<file path="src/rtl/regfile_pkg.sv">
// Shared types for the register-file port scheduler: default widths,
// sequencer state encoding and arbiter grant encoding.
package regfile_pkg;

    localparam int DW_DEF = 16;
    localparam int AW_DEF = 4;

    typedef enum logic [2:0] {
        IDLE,
        WR,
        RD_A,
        RD_B,
        RD_W,
        DONE
    } state_t;

    localparam logic GRANT_WB = 1'b0;
    localparam logic GRANT_RD = 1'b1;

endpackage

</file>
<file path="src/rtl/regfile_arb2.sv">
// Two-requester arbiter: writeback wins a tie unless it won the previous
// grant, so neither side can be starved for more than one access.
module regfile_arb2
    import regfile_pkg::*;
(
    input  logic clk,
    input  logic rst,
    input  logic wb_req,
    input  logic rd_req,
    input  logic gnt_en,
    output logic gnt_wb,
    output logic gnt_rd
);

    logic last_grant;

    always_comb begin
        gnt_wb = 1'b0;
        gnt_rd = 1'b0;
        if (wb_req && rd_req) begin
            if (last_grant == GRANT_WB) gnt_rd = 1'b1;
            else                        gnt_wb = 1'b1;
        end else if (wb_req) begin
            gnt_wb = 1'b1;
        end else if (rd_req) begin
            gnt_rd = 1'b1;
        end
    end

    // Grant history only advances when the sequencer actually takes a decision.
    always_ff @(posedge clk) begin
        if (rst) begin
            last_grant <= GRANT_WB;
        end else if (gnt_en && gnt_wb) begin
            last_grant <= GRANT_WB;
        end else if (gnt_en && gnt_rd) begin
            last_grant <= GRANT_RD;
        end
    end

endmodule

</file>
<file path="src/rtl/regfile_port_sched.sv">
// Sequencer sharing the single reg_file port between operand fetch (two
// back-to-back reads) and writeback (one write). All outputs are registered.
module regfile_port_sched
    import regfile_pkg::*;
#(
    parameter int DW     = DW_DEF,
    parameter int AW     = AW_DEF,
    parameter int RD_LAT = 0
) (
    input  logic          clk,
    input  logic          rst,
    input  logic          rd_req,
    input  logic [AW-1:0] rd_addr_a,
    input  logic [AW-1:0] rd_addr_b,
    output logic          rd_ack,
    output logic          rd_done,
    output logic [DW-1:0] rd_data_a,
    output logic [DW-1:0] rd_data_b,
    input  logic          wb_req,
    input  logic [AW-1:0] wb_addr,
    input  logic [DW-1:0] wb_data,
    output logic          wb_ack,
    output logic          rf_we,
    output logic [AW-1:0] rf_addr,
    output logic [DW-1:0] rf_data,
    input  logic [DW-1:0] rf_value
);

    if (RD_LAT != 0 && RD_LAT != 1) begin : g_bad_rd_lat
        $error("regfile_port_sched: RD_LAT must be 0 or 1");
    end

    state_t        state;
    logic [AW-1:0] addr_b;
    logic [DW-1:0] stage_a;
    logic          arb_en;
    logic          wb_pend;
    logic          gnt_wb;
    logic          gnt_rd;

    // In WR the pending wb_req is the one being served this cycle.
    assign arb_en  = (state == IDLE) || (state == WR) || (state == DONE);
    assign wb_pend = wb_req && (state != WR);

    regfile_arb2 u_arb (
        .clk    (clk),
        .rst    (rst),
        .wb_req (wb_pend),
        .rd_req (rd_req),
        .gnt_en (arb_en),
        .gnt_wb (gnt_wb),
        .gnt_rd (gnt_rd)
    );

    always_ff @(posedge clk) begin
        if (rst) begin
            state     <= IDLE;
            rf_we     <= 1'b0;
            rf_addr   <= '0;
            rf_data   <= '0;
            rd_ack    <= 1'b0;
            rd_done   <= 1'b0;
            wb_ack    <= 1'b0;
            rd_data_a <= '0;
            rd_data_b <= '0;
        end else begin
            rf_we   <= 1'b0;
            rd_ack  <= 1'b0;
            rd_done <= 1'b0;
            wb_ack  <= 1'b0;
            case (state)
                IDLE, WR, DONE: begin
                    if (gnt_wb) begin
                        state   <= WR;
                        rf_we   <= 1'b1;
                        rf_addr <= wb_addr;
                        rf_data <= wb_data;
                        wb_ack  <= 1'b1;
                    end else if (gnt_rd) begin
                        state   <= RD_A;
                        rf_addr <= rd_addr_a;
                        rd_ack  <= 1'b1;
                    end else begin
                        state   <= IDLE;
                    end
                end
                RD_A: begin
                    state   <= RD_B;
                    rf_addr <= addr_b;
                end
                RD_B: begin
                    if (RD_LAT == 0) begin
                        state     <= DONE;
                        rd_data_a <= stage_a;
                        rd_data_b <= rf_value;
                        rd_done   <= 1'b1;
                    end else begin
                        state     <= RD_W;
                    end
                end
                RD_W: begin
                    state     <= DONE;
                    rd_data_a <= stage_a;
                    rd_data_b <= rf_value;
                    rd_done   <= 1'b1;
                end
                default: state <= IDLE;
            endcase
        end
    end

    // Operand staging; operand A arrives one state later with a registered file.
    always_ff @(posedge clk) begin
        if (arb_en && !gnt_wb && gnt_rd) begin
            addr_b <= rd_addr_b;
        end
        if ((RD_LAT == 0 && state == RD_A) || (RD_LAT == 1 && state == RD_B)) begin
            stage_a <= rf_value;
        end
    end

endmodule

</file>
<file path="config.mk">
export PLATFORM = asap7
export DESIGN_NAME = regfile_port_sched
export DESIGN_NICKNAME = d
export VERILOG_FILES = /design/src/rtl/regfile_pkg.sv /design/src/rtl/regfile_arb2.sv /design/src/rtl/regfile_port_sched.sv
export SDC_FILE = /design/constraint.sdc
export NUM_CORES = 1
export LEC_CHECK = 0
export BUFFER_PORTS_ARGS = -buffer_cell BUFx2_ASAP7_75t_R
export CORE_UTILIZATION = 48
export CORNER = BC
export DETAILED_ROUTE_END_ITERATION = 7
export HOLD_SLACK_MARGIN = 2.0
export PLACE_DENSITY = 0.78
export SYNTH_ARGS = -nofsm -noshare
export SYNTH_HDL_FRONTEND = slang
export SYNTH_SLANG_ARGS = --single-unit
</file>
<file path="constraint.sdc">
# times in ps, capacitances in fF
create_clock -name clk -period 185 [get_ports clk]
set_input_delay 27.75 -clock clk [delete_from_list [all_inputs] [get_ports clk]]
set_output_delay 27.75 -clock clk [all_outputs]
set_load 1 [all_outputs]
</file>
# After elaboration in Yosys (flattened, before gate mapping)
# Index checks and enable logic that the tools add are counted.
# word_totals
ff_bits,79
in_bits,48
# op_classes
eq_ne,7
n_mux,16
n_bitwise,1
n_reduce_logical,18
# op_table
cell,n
$mux 1,10
$pmux 3 s3,1
$mux 4,2
$pmux 4 s2,1
$eq 3x2->1 const B,2
$eq 3x3->1 const B,2
$logic_and 1x1->1,6
$reduce_or 2->1,3
$reduce_or 3->1,2
$mux 2,2
$reduce_and 2->1,2
$eq 3x1->1 const B,1
$logic_not 3->1,1
$ne 3x1->1 const B,1
$ne 3x3->1 const B,1
$logic_or 1x1->1,2
$reduce_bool 2->1,1
$logic_not 1->1,1
$not 1->1,1

# Logic depth before layout (Yosys ltp)
# Gate-level depths: netlist (run 1).
# logic_depth
word_depth,7
mapped_depth,8
depth_no_buf,5

# Modules after synthesis
# Synthesis (run 1) repeated with hierarchy kept, for this count alone.
# unflattened
cells_unflattened,372
area_unflattened_um2,48.289
# by_module_without_submodules
mod,n_inst,cells_per_inst,area_each_um2
regfile_port_sched,1,364,47.385
regfile_arb2,1,8,0.904

# Worst setup path before layout (run 1)
# No wires, ideal clock.
# synth_path
kind,register -> register
from,reg state[0]
to,reg rf_addr[3]
setup_time_ps,15.3
arrival_ps,175.4
t_required_ps,169.7
path_slack_ps,-5.7
stages_incl_launch_ff,8
path_buffers,2
period_less_slack_ps,190.7
cell_sequence,DFFHQNx1 > XOR2x1 > OR4x1 > BUFx6f > OA21x2 > BUFx6f > AOI211x1 > AO32x2
# synth_between
elab_chain_len,6
elab_cells_between_ends,17
classes_between,5 x eq/ne; 6 x mux; 6 x reduce/logical
# synth_rtl
item,line,text
from (decl),regfile_port_sched.sv:33,state_t state;
from (signal assigned),regfile_port_sched.sv:57,state <= IDLE;
from (signal assigned),regfile_port_sched.sv:74,state <= WR;
from (signal assigned),regfile_port_sched.sv:80,state <= RD_A;
$ne 3x1->1,regfile_port_sched.sv:43,assign wb_pend = wb_req && (state != WR);
$logic_and 1x1->1,regfile_port_sched.sv:43,
$mux 1 or $logic_and 1x1->1 (tied branches),"regfile_arb2.sv:23, regfile_arb2.sv:20",
$mux 1,regfile_arb2.sv:20,if (wb_req && rd_req) begin
$mux 4 or $ne 3x3->1 (tied branches),n/a,
$pmux 4 s2 or $reduce_and 2->1 (tied branches),n/a,
to (signal assigned),regfile_port_sched.sv:76,rf_addr <= wb_addr;
to (signal assigned),regfile_port_sched.sv:81,rf_addr <= rd_addr_a;
to (signal assigned),regfile_port_sched.sv:89,rf_addr <= addr_b;
to (decl),regfile_port_sched.sv:24,"output logic [AW-1:0] rf_addr,"
# Several ways; a longest one is shown, not always the timed one.
# A chain may end at the register's enable or synchronous reset.

# Worst setup path in the final report (run 1)
# layout_path
from,reg state[2]
to,reg rf_data[0]
# layout_between
elab_chain_len,5
elab_cells_between_ends,10
classes_between,3 x eq/ne; 2 x mux; 5 x reduce/logical
# layout_rtl
item,line,text
$ne 3x1->1,regfile_port_sched.sv:43,
$logic_and 1x1->1,regfile_port_sched.sv:43,
$mux 1 or $logic_and 1x1->1 (tied branches),"regfile_arb2.sv:23, regfile_arb2.sv:20",
$mux 1,regfile_arb2.sv:20,
$reduce_and 2->1 (no line) (*),n/a,
to (signal assigned),regfile_port_sched.sv:77,rf_data <= wb_data;
to (decl),regfile_port_sched.sv:25,"output logic [DW-1:0] rf_data,"
# Every way passes the cells marked *; elsewhere a longest branch is shown, timed or not.

==> results of run 1 <==
[layout make-up]
cell class	instances	area, µm²
Clock buffer	14	1.63
Clock inverter	1	0.0729
Fill cell	496	35.3
Inverter	61	2.68
Multi-Input combinational cell	178	18.3
Sequential cell	79	23.1
Tap cell	72	2.10
Timing Repair Buffer	155	11.8
[sequential cells by signal, indices dropped and copies added, names as in the netlist]
register and flops:
rd_data_b 16, state 3, addr_b 4, rf_data 16, u_arb.last_grant 1, rd_done 1, rd_ack 1, stage_a 16
rd_data_a 16, rf_we 1, rf_addr 4
[synthesized netlist by cell type, drive strengths merged]
cell type,n
BUF,25
OR4,1
AOI22,1
AOI211,5
DFFHQN,79
AND3,5
AO221,4
OR2,16
OA21,20
XOR2,1
AO32,4
AO21,6
AND2,6
INV,61
AO22,1
NAND2,51
NOR2,7
OR3,1
OA211,49
[metal layers]
metal	wire, µm	up-vias
M1	-	1395
M2	301	1700
M3	403	191
M4	74	80
M5	70	0
M6	0	0
M7	0	-
[kinds of logic (layout without fill, tap and decap cells)]
logic type	Yosys count	after routing	share of synthesized area (%)
XOR/XNOR	1	1	0.379
buffers and inverters	86	231	10.4
AO/OA/AOI/OAI	90	90	22.8
AND/OR/NAND/NOR	87	87	16.5
flip-flops	79	79	49.9
[through the flow]
stage               instance area (µm²)  util, %  setup slack, ps  power, µW
floorplan                          46.2        -           0.0508       1200
global placement                   54.8     57.7             7.05       1290
detailed placement                 54.8     57.7             4.87       1290
CTS                                59.2     62.3             5.89       1710
global route                       59.7     62.8             3.58       1760
finish                             59.7     62.8             5.58       1710
[worst min-delay path by stage]
stage,startpoint,endpoint,cells past startpoint
floorplan,rd_addr_b[0],addr_b[0],1
global placement,rd_addr_b[0],addr_b[0],2
detailed placement,rd_addr_b[3],addr_b[3],2
CTS,rd_addr_b[0],addr_b[0],3
global route,rd_addr_b[1],addr_b[1],3
finish,rd_addr_b[2],addr_b[2],3
[worst min-delay path: stages]
cell    delay, ps
BUFx2          10
BUFx2          12
AO21x1         14
[where the power goes]
group	total (µW)	internal [µW]	switching (µW)
logic	399	231	168
registers	885	816	69.4
clock network	423	208	215
[timing repair]
action / CTS / global route
hold buffers: 37 / 2
setup buffers: 0 / 3
resized for setup: 0 / 0
setup endpoints to repair: 0 / 19
endpoints found under the hold margin: 37 / 2
==> qor.csv, run 1 <==
stage;metric;value;unit
run_status;status;finished, final reports clean;
critical_path;path_cells;XOR2x1 > OR4x1 > BUFx6f > NAND2x1 > OA211x2;
global_route;grt_pass1_wl;1360;µm
power;cellLeakagePower;0.0378;µW
synth;synth.area.top_cells;DFFHQNx1, OA211x2, NAND2x1;
timing;tightest_slew;56.1;ps
synth;yosys.area.top_type_share;49.9;%
global_route;grt_pass1_vias;3206;
place;dpl.cell_count;503;
timing;slew_violations;0;
clock_tree;cts_num_sinks;79;
global_route;grt_max_degree;35;
timing;finalCriticalPeriod;179;ps
place;place.gp.congestion;0.556;
detailed_routing;wirelength;850;µm
synth;synth_seq_area_share;49.9;%
power;powerDensity;28600;mW/mm²
floorplanning;die_area;139;µm²
timing;setup_viol;0;
synth;netlist_instances;343;
layout;area_delta_synth_final;29.2;%
clock_tree;cts_tree;built;
global_route;busiest_layer;M2;
layout;n_antenna_cell;0;
global_route;grtUsagem2;15.6;%
global_route;track_usage;7.42;%
floorplanning;die_h;11.8;µm
detailed_routing;drt_iter0_markers;103;
synth;yosysWarnings;1;
layout;nets;532;
detailed_routing;drtAntennaViolNets;0;
critical_path;worstPathArrival;218;ps
detailed_routing;num_vias;3366;
critical_path;startpoint;state[2];
critical_path;critPathLaunchType;register;
power;max-vdd-ir-drop;8390;µV
layout;layout_common_cells;BUFx2, DFFHQNx1, INVx1, NAND2x1, OA211x2;
layout;drive_gt1_share;54.7;%
clock_tree;clk_latency;47;ps
place;post-dp-hpwl;615;µm
critical_path;critical_path.max_fanout;34;
synth;synth.avg_cell_area;0.135;µm²
global_route;m3_usage;14.4;%
timing;post-route-period-util;97.0;%
critical_path;cp-end-kind;register;
place;io_buffers;103;
critical_path;critPathKind;register to register;
critical_path;rr_worst_depth;5;
critical_path;cp_num_cells;5;
flow_run;drv_cap;0;
floorplanning;initial_utilization;48.6;%
critical_path;endpoint;rf_data[0];
critical_path;worstPathRequired;223;ps
critical_path;r2r_end;rf_data[0];
synth;synth_cell_type_count;23;
timing;slew_headroom;82.5;%
critical_path;cp_num_buf_inv;1;
synth;syn_area;46.2;µm²
floorplanning;die_w;11.8;µm
clock_tree;numCtsBuffers;9;
critical_path;worst_r2r_startpoint;state[2];
layout;layout_commonest_cell;BUFx2;
critical_path;critPathMaxStageDelay;50;ps
detailed_routing;drc;0;
floorplanning;ios;104;
floorplanning;core_area;95.0;µm²
clock_tree;path_clk_slew;26;ps
timing;rsz0062_at_grt;false;
synth;synth_seq_cells;79;
clock_tree;htreeDepth;3;
clock_tree;clk_path_buf_depth;2;
hold_path;hold_path_class;primary input to register;
critical_path;critPathSlowestCell;DFFHQNx1;
critical_path;critPathTopFamily;flip-flops;
detailed_routing;dr.pass1.iters;4;
timing;skew;4.01;ps
timing;tns;0;ps
timing;worst_hold_slack;4.73;ps
timing;hold_viol;0;
synth;synthesis.nets;391;
detailed_routing;via_per_inst;6.01;
floorplanning;rows;36;
critical_path;rrSetupSlack;6;ps
global_route;grt_util_m4;2.47;%
global_route;overflow;0;
clock_tree;cts_root_buf;BUFx2;
synth;yosys.area.top_type;DFFHQNx1;
detailed_routing;wl_per_cell;1.52;µm
timing;fmax;5.57;GHz
layout;instances_no_fill;560;
No activity file was read; power rests on OpenSTA's default activity.
==> inputs of run 2 (changes only) <==
- MAX_ROUTING_LAYER: unset -> M5
==> run 2 against run 1 <==
Effect of this change: sequential power is essentially flat; worst setup slack got worse by 4.9 ps; cell count increased by 0.18%; first-iteration DRC count is 20% higher; design area up 0.44%; flip-flop and latch count stayed put; fmax shrank 2.6%; global-route usage is 2.5 points higher; core utilization is 0.28 points higher; worst hold slack got worse by 0.24 ps; die area is the same; critical path type unchanged; critical endpoint unchanged; largest power group unchanged.
==> qor.csv, run 2 (synthesis gave the netlist of run 1 again) <==
stage;metric;value;unit
layout;final_util;63.1;%
timing;slew_violations;0;
clock_tree;clk_path_buf_depth;2;
floorplanning;die_area;139;µm²
timing;finalCriticalPeriod;184;ps
run_status;status;finished, final reports clean;
timing;hold_viol;0;
global_route;track_usage;9.91;%
flow_run;drv_cap;0;
hold_path;hold_path_depth;3;
floorplanning;rows;36;
timing;post-route-period-util;99.6;%
critical_path;cp-end-kind;register;
timing;fmax;5.43;GHz
layout;drive_gt1_share;54.8;%
critical_path;worst_r2r_startpoint;state[0];
timing;slew_headroom;83.2;%
timing;rsz0062_at_grt;false;
clock_tree;numCtsBuffers;9;
critical_path;critPathKind;register to register;
global_route;grt_pass1_vias;3237;
critical_path;rr_worst_depth;5;
clock_tree;cts_num_sinks;79;
place;place_area;54.8;µm²
power;powerDensity;29300;mW/mm²
floorplanning;die_w;11.8;µm
place;pre_cts_slack;5.53;ps
critical_path;rrSetupSlack;0.7;ps
detailed_routing;wl_per_cell;1.51;µm
layout;layout_commonest_cell;BUFx2;
power;max-vdd-ir-drop;7570;µV
global_route;grt_pass1_wl;1390;µm
layout;layout_common_cells;BUFx2, DFFHQNx1, INVx1, NAND2x1, OA211x2;
detailed_routing;drc;0;
critical_path;worstPathArrival;223;ps
layout;n_antenna_cell;0;
detailed_routing;wirelength;849;µm
hold_path;hold_path_class;primary input to register;
clock_tree;cts_tree;built;
detailed_routing;drt_iter0_markers;124;
global_route;overflow;0;
place;place.gp.congestion;0.579;
timing;postLayoutSetupSlackWorst;0.702;ps
timing;tightest_slew;53.9;ps
floorplanning;core_area;95.0;µm²
floorplanning;ios;104;
critical_path;r2r_end;rf_data[0];
global_route;grt_max_degree;35;
detailed_routing;dr.pass1.iters;2;
timing;tns;0;ps
critical_path;worstPathRequired;224;ps
clock_tree;cts_root_buf;BUFx2;
detailed_routing;drtAntennaViolNets;0;
clock_tree;ctsResizeCount;0;
layout;area_delta_synth_final;29.7;%
detailed_routing;num_vias;3300;
clock_tree;clk_latency;48;ps
hold_path;holdPathEnd;addr_b[1];
place;io_buffers;103;
hold_path;min_from;rd_addr_b[1];
place;post-dp-hpwl;613;µm
clock_tree;path_clk_slew;28;ps
detailed_routing;m4WireLength;57;µm
power;cellLeakagePower;0.0381;µW
detailed_routing;m3_length;396;µm
floorplanning;die_h;11.8;µm
timing;setup_viol;0;
critical_path;critPathLaunchType;register;
critical_path;critical_path.max_fanout;34;
clock_tree;htreeDepth;3;
timing;skew;4.85;ps
layout;nets;532;
detailed_routing;m2Wirelength;318;µm
detailed_routing;via_per_inst;5.88;
layout;final_cell_area;59.9;µm²
floorplanning;initial_utilization;48.6;%
-- run 2: changes by cell type in the layout (fill, tap and decap cells not counted) --
cell    change
BUFx3       -1
BUFx12      -1
BUFx24      +1
BUFx4f      -1
INVx6       +1
BUFx2       +2
-- run 2: worst max-delay path, cell delays in order (launching register included) --
cell	delay (ps)
DFFHQNx2	56
XOR2x1	21
OR4x1	29
BUFx6f	22
NAND2x1	14
OA211x2	21
-- run 2: cell type report --
type	instances	area (µm²)
clock buffers	14	1.79
clock inverters	2	0.190
fillers	483	35.1
inverters	61	2.68
multi-input cells	178	18.3
flip-flops and latches	79	23.1
well taps	72	2.10
repair buffers	155	11.8
-- run 2: power breakdown --
| group | leakage, µW | internal (µW) | switching (µW) | total (µW) |
|---|---|---|---|---|
| clock | 0.00163 | 243 | 230 | 474 |
| sequential | 0.0126 | 816 | 70.1 | 886 |
| combinational | 0.0238 | 230 | 167 | 397 |
-- run 2: worst max path at each step --
| stage | to | slack, ps | cells past startpoint | from |
|---|---|---|---|---|
| floorplan | rf_addr[3] | 0.05 | 7 | state[0] |
| global placement | rd_data_b[8] | 7 | 5 | state[2] |
| detailed placement | rd_data_b[8] | 6 | 5 | state[2] |
| CTS | rd_data_b[12] | 6 | 5 | state[2] |
| global route | rf_data[10] | 2 | 5 | state[0] |
| finish | rf_data[0] | 0.7 | 5 | state[0] |
-- run 2: through the flow --
stage | cells | hold WS [ps] | total power (µW)
after floorplan | 343 | 31.3 | 1200
after global placement | 503 | 43.3 | 1290
after detailed placement | 503 | 43.3 | 1290
after CTS | 558 | 2.35 | 1760
after global routing | 561 | 2.31 | 1810
final | 561 | 4.49 | 1760
-- run 2: repair_timing --
item / 4_1_cts / 5_1_grt
endpoints found under the hold margin: 37 / 1
setup endpoints to repair: 0 / 10
hold buffers: 39 / 1
setup buffers: 0 / 2
-- run 2: metal layers --
layer / share of wire, % / global-route usage [%]
M2: 37 / 16.1
M3: 47 / 14.7
M4: 6.7 / 2.38
M5: 9.1 / 4.31
M6: 0 / -
M7: 0 / -
==> inputs of run 3 (changes only) <==
==> constraint.sdc (replaced) <==
# times in ps, capacitances in fF
create_clock -name clk -period 185 [get_ports clk]
set_input_delay 37 -clock clk [delete_from_list [all_inputs] [get_ports clk]]
set_output_delay 37 -clock clk [all_outputs]
set_load 1 [all_outputs]
==> run 3 against run 2 <==
Effect of this change: global-route usage is 0.080 points higher; wire length is 0.59% higher; via count is 2.7% lower; flip-flop and latch count stayed put; critical path type unchanged; critical endpoint unchanged; highest routed layer unchanged.
==> qor.csv, run 3 (synthesis gave the netlist of run 1 again) <==
stage;metric;value;unit
floorplanning;die_area;139;µm²
critical_path;worstPathRequired;224;ps
run_status;status;finished, final reports clean;
critical_path;cp-end-kind;register;
timing;skew;3.87;ps
place;place_area;54.8;µm²
timing;slew_headroom;74.4;%
clock_tree;numCtsBuffers;9;
timing;postLayoutSetupSlackWorst;4.20;ps
place;place.gp.congestion;0.559;
floorplanning;core_area;95.0;µm²
clock_tree;path_clk_slew;30;ps
detailed_routing;via_per_inst;5.89;
detailed_routing;drtAntennaViolNets;0;
timing;tightest_slew;81.8;ps
critical_path;worst_r2r_startpoint;state[0];
timing;hold_viol;0;
critical_path;r2r_end;rf_data[0];
critical_path;critPathLaunchType;register;
place;pre_cts_slack;4.98;ps
flow_run;drv_cap;0;
critical_path;critPathSlowestCell;DFFHQNx2;
timing;finalCriticalPeriod;181;ps
critical_path;rr_worst_depth;5;
power;cellLeakagePower;0.0383;µW
critical_path;critPathMaxStageDelay;54;ps
clock_tree;cts_num_sinks;79;
hold_path;min_from;wb_data[5];
global_route;overflow;0;
detailed_routing;dr.pass1.iters;3;
layout;area_delta_synth_final;28.8;%
detailed_routing;num_vias;3211;
timing;worst_hold_slack;6.44;ps
hold_path;hold_path_class;primary input to register;
detailed_routing;wirelength;854;µm
layout;final_util;62.6;%
power;powerDensity;31700;mW/mm²
critical_path;path_cells;XOR2x1 > OR4x1 > BUFx6f > NAND2x1 > OA211x2;
layout;nets;516;
layout;final_cell_area;59.5;µm²
floorplanning;die_w;11.8;µm
detailed_routing;drc;0;
timing;setup_viol;0;
layout;drive_gt1_share;53.3;%
hold_path;hold_path_depth;2;
place;io_buffers;103;
clock_tree;htreeDepth;3;
layout;layout_common_cells;BUFx2, DFFHQNx1, INVx1, NAND2x1, OA211x2;
floorplanning;initial_utilization;48.6;%
critical_path;worstPathArrival;220;ps
layout;layout_commonest_cell;BUFx2;
critical_path;critical_path.max_fanout;34;
critical_path;rrSetupSlack;4;ps
timing;tns;0;ps
timing;slew_violations;0;
power;max-vdd-ir-drop;9100;µV
floorplanning;ios;104;
detailed_routing;wl_per_cell;1.57;µm
detailed_routing;drt_iter0_markers;101;
global_route;grt_pass1_wl;1380;µm
critical_path;critPathKind;register to register;
global_route;grt_pass1_vias;3116;
timing;fmax;5.53;GHz
clock_tree;clk_latency;48;ps
clock_tree;clk_path_buf_depth;2;
layout;n_antenna_cell;0;
floorplanning;rows;36;
clock_tree;cts_root_buf;BUFx2;
global_route;grt_max_degree;46;
floorplanning;die_h;11.8;µm
clock_tree;cts_tree;built;
place;post-dp-hpwl;609;µm
hold_path;holdPathEnd;rf_data[5];
timing;post-route-period-util;97.7;%
global_route;track_usage;9.99;%
==> run 3: how the worst max path moves through the flow <==
| stage | from | slack (ps) | endpoint |
|---|---|---|---|
| after floorplan | state[0] | 0.05 | rf_addr[3] |
| after global placement | state[2] | 7 | rd_data_b[9] |
| after detailed placement | state[2] | 5 | rd_data_b[6] |
| after CTS | state[2] | 4 | rd_data_b[10] |
| after global routing | state[0] | -0.05 | rf_data[0] |
| final | state[0] | 4 | rf_data[0] |
==> run 3: stage by stage <==
| step | total power [µW] | std cells |
|---|---|---|
| after floorplan | 1200 | 343 |
| after global placement | 1290 | 503 |
| after detailed placement | 1290 | 503 |
| after CTS | 1890 | 538 |
| after global routing | 1940 | 545 |
| final | 1890 | 545 |
==> run 3: critical path: cells and delay by family (launching register included) <==
kind	cells	cell delay (ps)
flip-flops	1	54
XOR/XNOR	1	21
AND/OR/NAND/NOR	2	43
buffers and inverters	1	23
AO/OA/AOI/OAI	1	21
==> run 3: final cells by class <==
class / instances / area [µm²]
Tap cell: 72 / 2.10
Fill cell: 491 / 35.5
Multi-Input combinational cell: 178 / 18.3
Sequential cell: 79 / 23.1
Clock buffer: 16 / 2.67
Inverter: 61 / 2.68
Timing Repair Buffer: 139 / 10.6
==> run 3: layer usage <==
| layer | routed length (µm) | global-route usage, % | vias to the layer above |
|---|---|---|---|
| M6 | 0 | - | 0 |
| M3 | 382 | 14.1 | 182 |
| M4 | 58 | 2.44 | 81 |
| M5 | 93 | 5.60 | 0 |
| M7 | 0 | - | - |
| M2 | 320 | 16.0 | 1584 |
| M1 | - | - | 1364 |
==> run 3: report_power, final <==
part / switching [µW] / total, µW / internal [µW]
Sequential: 70.6 / 886 / 816
Clock: 232 / 611 / 379
Combinational: 165 / 391 / 226
==> run 3: what timing repair did <==
action / CTS / global route
hold buffers: 19 / 3
setup buffers: 0 / 4
endpoints found under the hold margin: 19 / 3
gates resized for setup: 0 / 0
setup endpoints to repair: 0 / 20
